`src/rtl/mc_ctrl_pkg.sv`:
```
// Shared encodings for the multi-cycle MIPS-subset main controller.
package mc_ctrl_pkg;

   localparam logic [5:0] OP_R     = 6'b000000;
   localparam logic [5:0] OP_ADDIU = 6'b001001;
   localparam logic [5:0] OP_ORI   = 6'b001101;
   localparam logic [5:0] OP_LW    = 6'b100011;
   localparam logic [5:0] OP_SW    = 6'b101011;
   localparam logic [5:0] OP_BEQ   = 6'b000100;
   localparam logic [5:0] OP_J     = 6'b000010;

   localparam logic [1:0] ALUCTR_ADD   = 2'b00;
   localparam logic [1:0] ALUCTR_SUB   = 2'b01;
   localparam logic [1:0] ALUCTR_RTYPE = 2'b10;
   localparam logic [1:0] ALUCTR_OR    = 2'b11;

   localparam logic [1:0] SRCB_B   = 2'b00;
   localparam logic [1:0] SRCB_4   = 2'b01;
   localparam logic [1:0] SRCB_IMM = 2'b10;
   localparam logic [1:0] SRCB_BRA = 2'b11;

   localparam logic [1:0] PCSRC_ALU = 2'b00;
   localparam logic [1:0] PCSRC_OUT = 2'b01;
   localparam logic [1:0] PCSRC_JMP = 2'b10;

   typedef enum logic [3:0] {
      S_IDLE, S_FETCH, S_DECODE, S_EXEC_R, S_WB_R, S_EXEC_I, S_WB_I,
      S_MEM_ADDR, S_MEM_RD, S_MEM_WB, S_MEM_WR, S_BRANCH, S_JUMP, S_HALT
   } state_t;

   // States that hold mem_req high and are guarded by the watchdog.
   function automatic logic is_req(input state_t s);
      return (s == S_FETCH) || (s == S_MEM_RD) || (s == S_MEM_WR);
   endfunction

endpackage

```
`src/rtl/mc_ctrl_if.sv`:
```
// Unified instruction/data memory request/ready handshake.
interface mc_ctrl_if;
   logic mem_req;
   logic mem_we;
   logic iord;
   logic mem_ready;

   modport master (output mem_req, output mem_we, output iord, input mem_ready);
   modport slave  (input mem_req, input mem_we, input iord, output mem_ready);
endinterface

```
`src/rtl/mc_ctrl_wdog.sv`:
```
// Memory-wait watchdog: counts unanswered request cycles, flags expiry.
module mc_ctrl_wdog #(
   parameter int TO_W        = 8,
   parameter int MEM_TIMEOUT = 255
) (
   input  logic clk,
   input  logic rst_n,
   input  logic start,
   input  logic waiting,
   input  logic ready,
   output logic expire
);

   logic [TO_W-1:0] cnt;

   always_ff @(posedge clk) begin
      if (!rst_n || start)
         cnt <= '0;
      else if (waiting && !ready)
         cnt <= cnt + TO_W'(1);
   end

   // Expires on the MEM_TIMEOUT-th unanswered cycle; a same-cycle ready wins.
   generate
      if (MEM_TIMEOUT == 0) begin : g_off
         assign expire = 1'b0;
      end else begin : g_on
         assign expire = waiting && !ready && (cnt == TO_W'(MEM_TIMEOUT - 1));
      end
   endgenerate

endmodule

```
`src/rtl/mc_ctrl.sv`:
```
// Multi-cycle main controller. Define MC_CTRL_ILLEGAL_TRAP_EN to halt on
// illegal opcodes instead of treating them as NOPs.
module mc_ctrl
   import mc_ctrl_pkg::*;
#(
   parameter int TO_W        = 8,
   parameter int MEM_TIMEOUT = 255
) (
   input  logic        clk,
   input  logic        rst_n,
   input  logic [5:0]  op,
   input  logic        zero,
   mc_ctrl_if.master   mem,
   output logic        ir_we,
   output logic        pc_we,
   output logic [1:0]  pc_src,
   output logic        alu_src_a,
   output logic [1:0]  alu_src_b,
   output logic        ext_zero,
   output logic [1:0]  ALUctr,
   output logic        reg_we,
   output logic        reg_dst,
   output logic        mem_to_reg,
   output logic        bus_err,
   output logic        halted
);

   state_t state, state_nx;
   logic   req, we, iord, expire, start;

   assign mem.mem_req = req;
   assign mem.mem_we  = we;
   assign mem.iord    = iord;

   // Clear the watchdog whenever a request state is freshly entered.
   assign start = is_req(state_nx) && !(req && !mem.mem_ready);

   mc_ctrl_wdog #(.TO_W(TO_W), .MEM_TIMEOUT(MEM_TIMEOUT)) u_wdog (
      .clk     (clk),
      .rst_n   (rst_n),
      .start   (start),
      .waiting (req),
      .ready   (mem.mem_ready),
      .expire  (expire)
   );

   always_ff @(posedge clk) begin
      if (!rst_n) begin
         state   <= S_IDLE;
         bus_err <= 1'b0;
      end else begin
         state <= state_nx;
         if (expire) bus_err <= 1'b1;
      end
   end

   always_comb begin
      state_nx   = state;
      req        = 1'b0;
      we         = 1'b0;
      iord       = 1'b0;
      ir_we      = 1'b0;
      pc_we      = 1'b0;
      pc_src     = PCSRC_ALU;
      alu_src_a  = 1'b0;
      alu_src_b  = SRCB_B;
      ext_zero   = 1'b0;
      ALUctr     = ALUCTR_ADD;
      reg_we     = 1'b0;
      reg_dst    = 1'b0;
      mem_to_reg = 1'b0;
      halted     = 1'b0;
      case (state)
         S_IDLE: state_nx = S_FETCH;
         S_FETCH: begin
            req       = 1'b1;
            alu_src_b = SRCB_4;
            if (mem.mem_ready) begin
               ir_we    = 1'b1;
               pc_we    = 1'b1;
               state_nx = S_DECODE;
            end else if (expire) begin
               state_nx = S_HALT;
            end
         end
         S_DECODE: begin
            alu_src_b = SRCB_BRA;
            case (op)
               OP_R:            state_nx = S_EXEC_R;
               OP_ADDIU, OP_ORI: state_nx = S_EXEC_I;
               OP_LW, OP_SW:    state_nx = S_MEM_ADDR;
               OP_BEQ:          state_nx = S_BRANCH;
               OP_J:            state_nx = S_JUMP;
`ifdef MC_CTRL_ILLEGAL_TRAP_EN
               default:         state_nx = S_HALT;
`else
               default:         state_nx = S_FETCH;
`endif
            endcase
         end
         S_EXEC_R: begin
            alu_src_a = 1'b1;
            ALUctr    = ALUCTR_RTYPE;
            state_nx  = S_WB_R;
         end
         S_WB_R: begin
            reg_we   = 1'b1;
            reg_dst  = 1'b1;
            state_nx = S_FETCH;
         end
         S_EXEC_I: begin
            alu_src_a = 1'b1;
            alu_src_b = SRCB_IMM;
            ext_zero  = (op == OP_ORI);
            ALUctr    = (op == OP_ORI) ? ALUCTR_OR : ALUCTR_ADD;
            state_nx  = S_WB_I;
         end
         S_WB_I: begin
            reg_we   = 1'b1;
            state_nx = S_FETCH;
         end
         S_MEM_ADDR: begin
            alu_src_a = 1'b1;
            alu_src_b = SRCB_IMM;
            state_nx  = (op == OP_SW) ? S_MEM_WR : S_MEM_RD;
         end
         S_MEM_RD: begin
            req  = 1'b1;
            iord = 1'b1;
            if (mem.mem_ready)  state_nx = S_MEM_WB;
            else if (expire)    state_nx = S_HALT;
         end
         S_MEM_WB: begin
            reg_we     = 1'b1;
            mem_to_reg = 1'b1;
            state_nx   = S_FETCH;
         end
         S_MEM_WR: begin
            req  = 1'b1;
            we   = 1'b1;
            iord = 1'b1;
            if (mem.mem_ready)  state_nx = S_FETCH;
            else if (expire)    state_nx = S_HALT;
         end
         S_BRANCH: begin
            alu_src_a = 1'b1;
            ALUctr    = ALUCTR_SUB;
            pc_src    = PCSRC_OUT;
            pc_we     = zero;
            state_nx  = S_FETCH;
         end
         S_JUMP: begin
            pc_src   = PCSRC_JMP;
            pc_we    = 1'b1;
            state_nx = S_FETCH;
         end
         S_HALT:  halted   = 1'b1;
         default: state_nx = S_IDLE;
      endcase
   end

endmodule

```
`src/flat_wrapper.sv`:
```
// flat-port wrapper written by rule: the top's interface ports become plain ports
module mc_ctrl_flat import mc_ctrl_pkg::*;
#(
   parameter int TO_W        = 8,
   parameter int MEM_TIMEOUT = 255
)
  (clk, rst_n, op, zero, ir_we, pc_we, pc_src, alu_src_a, alu_src_b, ext_zero, ALUctr, reg_we, reg_dst, mem_to_reg, bus_err, halted, mem_mem_req, mem_mem_we, mem_iord, mem_mem_ready);
  mc_ctrl_if mem_i ();
  input  logic clk;
  input  logic rst_n;
  input  logic [5:0] op;
  input  logic zero;
  output logic ir_we;
  output logic pc_we;
  output logic [1:0] pc_src;
  output logic alu_src_a;
  output logic [1:0] alu_src_b;
  output logic ext_zero;
  output logic [1:0] ALUctr;
  output logic reg_we;
  output logic reg_dst;
  output logic mem_to_reg;
  output logic bus_err;
  output logic halted;
  output wire logic [$bits(mem_i.mem_req)-1:0] mem_mem_req;
  output wire logic [$bits(mem_i.mem_we)-1:0] mem_mem_we;
  output wire logic [$bits(mem_i.iord)-1:0] mem_iord;
  input wire logic [$bits(mem_i.mem_ready)-1:0] mem_mem_ready;
  assign mem_mem_req = mem_i.mem_req;
  assign mem_mem_we = mem_i.mem_we;
  assign mem_iord = mem_i.iord;
  assign mem_i.mem_ready = mem_mem_ready;
  mc_ctrl #(.TO_W(TO_W), .MEM_TIMEOUT(MEM_TIMEOUT)) u_core (.clk(clk), .rst_n(rst_n), .op(op), .zero(zero), .mem(mem_i), .ir_we(ir_we), .pc_we(pc_we), .pc_src(pc_src), .alu_src_a(alu_src_a), .alu_src_b(alu_src_b), .ext_zero(ext_zero), .ALUctr(ALUctr), .reg_we(reg_we), .reg_dst(reg_dst), .mem_to_reg(mem_to_reg), .bus_err(bus_err), .halted(halted));
endmodule
```
`config.mk`:
```
export PLATFORM = ihp-sg13g2
export DESIGN_NAME = mc_ctrl_flat
export DESIGN_NICKNAME = d
export VERILOG_FILES = /design/src/rtl/mc_ctrl_pkg.sv /design/src/rtl/mc_ctrl_if.sv /design/src/rtl/mc_ctrl_wdog.sv /design/src/rtl/mc_ctrl.sv /design/src/flat_wrapper.sv
export SDC_FILE = /design/constraint.sdc
export NUM_CORES = 1
export LEC_CHECK = 0
export BUFFER_PORTS_ARGS = -buffer_cell sg13g2_buf_2
export CAP_MARGIN = 20
export CORE_MARGIN = 22
export CORE_UTILIZATION = 42
export CTS_BUF_LIST = sg13g2_buf_8
export DETAILED_ROUTE_END_ITERATION = 12
export HOLD_SLACK_MARGIN = 0.1
export SLEW_MARGIN = 20
export SYNTH_ARGS = -nofsm -noshare
export SYNTH_HDL_FRONTEND = slang
export SYNTH_SLANG_ARGS = --single-unit
```
`constraint.sdc`:
```
create_clock -name clk -period 4.25 [get_ports clk]
set_clock_uncertainty 0.2 [all_clocks]
set_input_delay 0.6375 -clock clk [delete_from_list [all_inputs] [get_ports clk]]
set_output_delay 0.6375 -clock clk [all_outputs]
set_load 0.01 [all_outputs]
```
==> results.md, run 1 <==
* Post-synthesis sequential area ratio at 33.08%
* TritonCTS Buffers at 3
* Lkg Pwr at 133.6 nW
* CTS max path bufs at 2
* Fin nets at 196
* Clock network fraction of total power at 28.7%
* Yosys warns at 1
* Max cap viols at 0
* Worst r2r path cells at 7
* Starting Density at 44.58%
* Avg Vias per Cell at 5.886
* Seq cells post-synth at 13
* Chip width at 111.7 um
* Fin cells at 185
* Insertion delay to the later sink of the worst-skew pair at 0.13 ns
* Sw Share at 17.57%
* PwrDens at 125.4 mW/mm^2
* Worst Setup Start Kind: primary input
* Initial DRC Count at 67
* Seq pwr share at 60.2%
* Syn Std Cell Area at 0.001925 sq mm
* CTS H-tree depth at 1
* GPL Wtd Cong at 0.4897
* Syn Inst Count at 141
* First-pass GRT wire length at 6724 um
* Syn_area_per_cell at 13.65 sq um
* Combinational cell fraction of total power at 11.2%
* Total Routing Usage GR at 4.732%
* Vias in the first global route at 1099
* # DRC at 0
* Largest net degree at the start of global routing at 9
* Routed wire length at 4090 um
* Drt pass-1 iters at 4
* Post-CTS Resized at 0
* Crit path max fanout at 8
* Fmax achieved at 478.0 MHz
* Post-DP HPWL at 3483 um
* CTS Sinks at 13
* Worst setup EP type: register
* Vias at 1089
* Slew HR at 85.81%
* Cell count of the worst hold path at 2
* Num ports at 28
* Crit path time final at 2.092 ns
* CP required at 4.04 ns
* Worst VDD drop at 1.885 mV
* P_int at 0.2327 mW
* Status: complete, no violations
* Final slew viol count at 0
* Die H at 111.7 um
* # Post-CTS Setup Buffers at 0
* Total die area at 0.01248 sq mm
* # setup viols final at 0
* Fin crit share at 49.23%
* Final ANT Viol Nets at 0
* RSZ-0062 raised after global routing: no
* Diode count at 0
* Setup TNS at 0 ns
* Min-Delay Path Class: reg -> reg
* Max-fanout violation count at 0
* Antenna violations before repair at 0
* PortBufs at 27
* Measured slew at the worst slew-check pin at 0.3559 ns
* CTS clk-pin slew, worst paths at 0.03 ns
* Fraction of layout instances using a drive strength above 1 at 17.84%
* Placed cells at 181
* Post-place setup slack at 2.036 ns
* Setup ws final at 2.158 ns
* Crit path DAT at 1.89 ns
* Post-synth cell types at 27
* Area growth from synthesis to layout at 16.97%
* Clock root buffer: buf_8
* CTS tree: built
* Core area at 0.004318 sq mm
* # rows at 17
* Switching power at 0.04962 mW
* Final Hold Vio Count at 0
* Total gr overflow at 0
* # Taps at 0
* Mean routed wirelength per cell at 22.11 um
* WS Path Type: in -> reg
* Cts hold-fix bufs at 0
==> stage by stage <==
| step | cell area [sq um] | hold slack (ns) | utilization (%) | power, mW |
|---|---|---|---|---|
| 2_1_floorplan | 2012 | 0.09507 | - | 0.1941 |
| 5_1_grt | 2252 | 0.1198 | 52.14 | 0.2917 |
| 3_3_place_gp | 2175 | 0.08016 | 50.38 | 0.2021 |
| 4_1_cts | 2252 | 0.1004 | 52.14 | 0.2838 |
| 3_5_place_dp | 2175 | 0.08207 | 50.38 | 0.2027 |
| 6_report | 2252 | 0.09295 | 52.14 | 0.2824 |
==> placed cells by master, fill, tap and decap left out, drive strengths merged <==
cell    Yosys  routed
mux2        1       1
xnor2       6       6
nand2      13      13
and3        2       2
a21oi      12      12
nor2       15      15
a21o        1       1
nor3       18      18
nor4        3       3
dfrbpq     13      13
inv         9      10
tiehi       1      13
a221oi      3       3
or2         4       4
o21ai       6       6
nand4       4       4
buf         5      37
nand2b     10      10
or3         1       1
or4         1       1
and2        4       4
nand3       4       4
nor2b       1       1
xor2        3       3
==> kinds of logic after synthesis <==
kind of cell              synth area share (%)
other                                   0.3770
buffers and inverters                    9.425
DFF                                      33.08
and+or+nand+nor                          37.98
muxes                                   0.9425
AOI/OAI and AO/OA                        11.40
xor gates and xnor gates                 6.786
==> final cells by class <==
cell class                 instances  area, sq um
fill                             278         2067
multi-input combinational        112         1100
sequential                        13        636.9
timing repair buffer              34        295.7
tie                               13        94.35
clock buffer                       3        70.76
inverter                           9        48.99
clock inverter                     1        5.443
==> per-layer routing <==
metal   routed length, um  global-route usage (%)
Metal2               2308                   13.01
Metal3               1691                   6.742
Metal4                 90                       0
Metal5                  0                       0
==> cells in the mapped netlist (all sizes together) <==
master / count / area, sq um
nand2: 13 / 94.35
nand4: 4 / 43.55
nor4: 3 / 54.43
nor2: 15 / 108.9
or4: 1 / 14.52
dfrbpq: 13 / 636.9
and2: 4 / 36.29
and3: 2 / 25.40
mux2: 1 / 18.14
dlygate4sd1: 1 / 14.52
nor2b: 1 / 9.072
a21o: 1 / 12.70
xnor2: 6 / 87.09
buf: 5 / 117.9
nand2b: 10 / 96.16
or2: 4 / 36.29
or3: 1 / 12.70
nand3: 4 / 36.29
nor3: 18 / 163.3
xor2: 3 / 43.55
o21ai: 6 / 54.43
a21oi: 12 / 108.9
a221oi: 3 / 43.55
tiehi: 1 / 7.258
inv: 9 / 48.99
==> flip-flops by register name, indices dropped and copies added (netlist names) <==
register and cells:
u_core.bus_err 1, u_core.state 4, u_core.u_wdog.cnt 8
==> power groups by stage <==
stage	logic [mW]	clock network, mW	registers (mW)
floorplan	0.0235	0	0.171
global placement	0.0308	0	0.171
detailed placement	0.0313	0	0.171
CTS	0.0314	0.0825	0.170
global route	0.0351	0.0865	0.170
finish	0.0316	0.0809	0.170
==> critical path, stage by stage <==
cell and delay (ns):
buf_2 0.08, or3_1 0.19, or4_1 0.20, a221oi_1 0.24, a21oi_1 0.09, nor4_2 0.33, nor3_1 0.11
==> final timing paths <==
kind	start	to	slack, ns
hold / removal	u_core.bus_err$_SDFFE_PN0P_	u_core.bus_err$_SDFFE_PN0P_	0.09
setup reg to reg	u_core.state[1]$_SDFF_PN0_	u_core.u_wdog.cnt[0]$_SDFFE_PP0P_	2.35
setup / recovery	op[5]	u_core.u_wdog.cnt[0]$_SDFFE_PP0P_	2.16
hold reg to reg	u_core.bus_err$_SDFFE_PN0P_	u_core.bus_err$_SDFFE_PN0P_	0.09
Power figures use the tool's default switching activity.
==> run 2: changes to the inputs <==
==> constraint.sdc (replaced) <==
create_clock -name clk -period 2 [get_ports clk]
set_clock_uncertainty 0.2 [all_clocks]
set_input_delay 0.3 -clock clk [delete_from_list [all_inputs] [get_ports clk]]
set_output_delay 0.3 -clock clk [all_outputs]
set_load 0.01 [all_outputs]
==> results.md, run 2 (synthesized netlist as in run 1, its figures left out) <==
* Fin nets at 196 (unchanged)
* Mean routed wirelength per cell at 22.17 um (+0.29%)
* Vias in the first global route at 1068 (-2.8%)
* Starting Density at 44.58% (unchanged)
* # Post-CTS Setup Buffers at 0 (unchanged)
* Design area at 0.002255 sq mm (+0.16%)
* TritonCTS Buffers at 3 (unchanged)
* Cell count of the worst hold path at 2 (unchanged)
* Final ANT Viol Nets at 0 (unchanged)
* Core area at 0.004318 sq mm (unchanged)
* CTS Sinks at 13 (unchanged)
* Largest net degree at the start of global routing at 9 (unchanged)
* Measured slew at the worst slew-check pin at 0.3471 ns (-0.008807 ns)
* Core Util, Final at 52.23% (+0.084 points)
* Max-fanout violation count at 0 (unchanged)
* Biggest register: u_core.u_wdog.cnt
* Combinational cell fraction of total power at 11.1% (about the same)
* Avg Vias per Cell at 5.632 (-4.3%)
* Chip width at 111.7 um (unchanged)
* Vias at 1042 (-4.3%)
* WS Path Type: reg -> reg
* Final Hold Vio Count at 0 (unchanged)
* Most frequent cells in the layout: buf_2, nor3_1, nor2_1
* Placed cells at 181 (unchanged)
* Area growth from synthesis to layout at 17.15%
* RSZ-0062 raised after global routing: no
* Routed wire length at 4102 um (+0.29%)
* # rows at 17 (unchanged)
* Worst r2r path cells at 7 (unchanged)
* CTS clk-pin slew, worst paths at 0.03 ns (about the same)
* Initial DRC Count at 45 (-33%)
* Max cap viols at 0 (unchanged)
* Seq pwr share at 60.3% (about the same)
* # setup viols final at 0 (unchanged)
* Clock root buffer: buf_8
* Worst VDD drop at 1.815 mV (-3.7%)
* P_int at 0.4949 mW (+110%)
* Final slew viol count at 0 (unchanged)
* CTS tree: built
* CTS max path bufs at 2 (unchanged)
* PortBufs at 27 (unchanged)
* Critical path's slowest cell: nor4_2
* Fraction of layout instances using a drive strength above 1 at 18.92% (+1.1 points)
* First-pass GRT wire length at 6559 um (-2.5%)
* Crit path max fanout at 8 (unchanged)
* Drt pass-1 iters at 4 (unchanged)
* Crit-path cells: buf_1, nand2b_1, nor2_1, a221oi_1, a21oi_1, nor4_2, nor3_1
* Num ports at 28 (unchanged)
* Total gr overflow at 0 (unchanged)
* Slew HR at 86.16% (+0.35 points)
* Fin cells at 185 (unchanged)
* GPL Wtd Cong at 0.4888 (-0.18%)
* Fmax achieved at 563.1 MHz
* Min-Delay Path Class: reg -> reg
* Top Registers: u_core.u_wdog.cnt (8), u_core.state (4), u_core.bus_err (1)
* Post-DP HPWL at 3480 um (-0.10%)
* Lkg Pwr at 131.4 nW (-1.7%)
* Post-CTS Resized at 0 (unchanged)
* Most common cell after layout, fill and taps aside: buf_2
* Flop2flop setup slack at 0.22 ns (-2.13 ns)
* Max reg flops at 8 (unchanged)
* Switching power at 0.1041 mW (+110%)
* PwrDens at 265.6 mW/mm^2 (+110%)
* CP required at 1.79 ns (-2.25 ns)
* Setup TNS at 0 ns (unchanged)
* CTS H-tree depth at 1 (unchanged)
* Insertion delay to the later sink of the worst-skew pair at 0.13 ns (about the same)
* Crit path DAT at 1.57 ns (-0.32 ns)
* Post-DP Area at 0.002179 sq mm (+0.17%)
* Clock network fraction of total power at 28.6% (about the same)
* Sw Share at 17.38% (-0.19 points)
* Total Routing Usage GR at 4.665% (-0.067 points)
* Total die area at 0.01248 sq mm (unchanged)
* Worst Setup Start Kind: register
* Antenna violations before repair at 0 (unchanged)
* Cts hold-fix bufs at 0 (unchanged)
* Fin crit share at 88.79%
* Worst setup EP type: register
* # Taps at 0 (unchanged)
* # DRC at 0 (unchanged)
* Status: complete, no violations
* Critical Path Max Stage Delay at 0.32 ns (about the same)
* Crit path time final at 1.776 ns
* Diode count at 0 (unchanged)
* Die H at 111.7 um (unchanged)
[run 2: cell types whose count changed in the layout (fill, tap and decap cells not counted)]
cell and delta:
buf_2 +2, buf_1 -2
[run 2: final timing paths]
path | from | to
worst max-delay path | u_core.state[2]$_SDFF_PN0_ | u_core.u_wdog.cnt[6]$_SDFFE_PP0P_
worst max register to register | u_core.state[2]$_SDFF_PN0_ | u_core.u_wdog.cnt[6]$_SDFFE_PP0P_
worst min register to register | u_core.bus_err$_SDFFE_PN0P_ | u_core.bus_err$_SDFFE_PN0P_
worst min-delay path | u_core.bus_err$_SDFFE_PN0P_ | u_core.bus_err$_SDFFE_PN0P_
[run 2: metal layers]
| layer | track usage (%) | up-vias | wire length (um) |
|---|---|---|---|
| Metal1 | - | 568 | - |
| Metal2 | 12.43 | 455 | 2341 |
| Metal3 | 6.946 | 19 | 1716 |
| Metal4 | 0 | 0 | 44 |
| Metal5 | 0 | - | 0 |
[run 2: final cells by class]
class                   count  area [sq um]
clock inverters             1         5.443
clock buffers               3         70.76
fillers                   287          2063
repair buffers             34         299.4
multi-input cells         112          1100
flip-flops and latches     13         636.9
tie cells                  13         94.35
inverters                   9         48.99
[run 2: power by group through the flow]
stage | Combinational, mW | Sequential (mW) | Clock [mW]
after floorplan | 0.0499 | 0.363 | 0
after global placement | 0.0651 | 0.364 | 0
after detailed placement | 0.0662 | 0.364 | 0
after CTS | 0.0667 | 0.361 | 0.176
after global routing | 0.0744 | 0.362 | 0.185
final | 0.0664 | 0.361 | 0.171
[run 2: critical path, delay by kind of cell (launching register included)]
kind	cells	cell delay, ns
and+or+nand+nor	4	0.65
AOI/OAI and AO/OA	2	0.39
DFF	1	0.26
buffers and inverters	1	0.15
[run 2: per-stage QoR]
stage / setup WS, ns / power, mW / hold slack, ns
3_5_place_dp: 0.1194 / 0.4307 / 0.09661
3_3_place_gp: 0.2162 / 0.4294 / 0.07855
5_1_grt: 0.07811 / 0.6211 / 0.1250
2_1_floorplan: 0.4393 / 0.4125 / 0.09507
4_1_cts: 0.2082 / 0.6034 / 0.1049
6_report: 0.2242 / 0.5991 / 0.09678
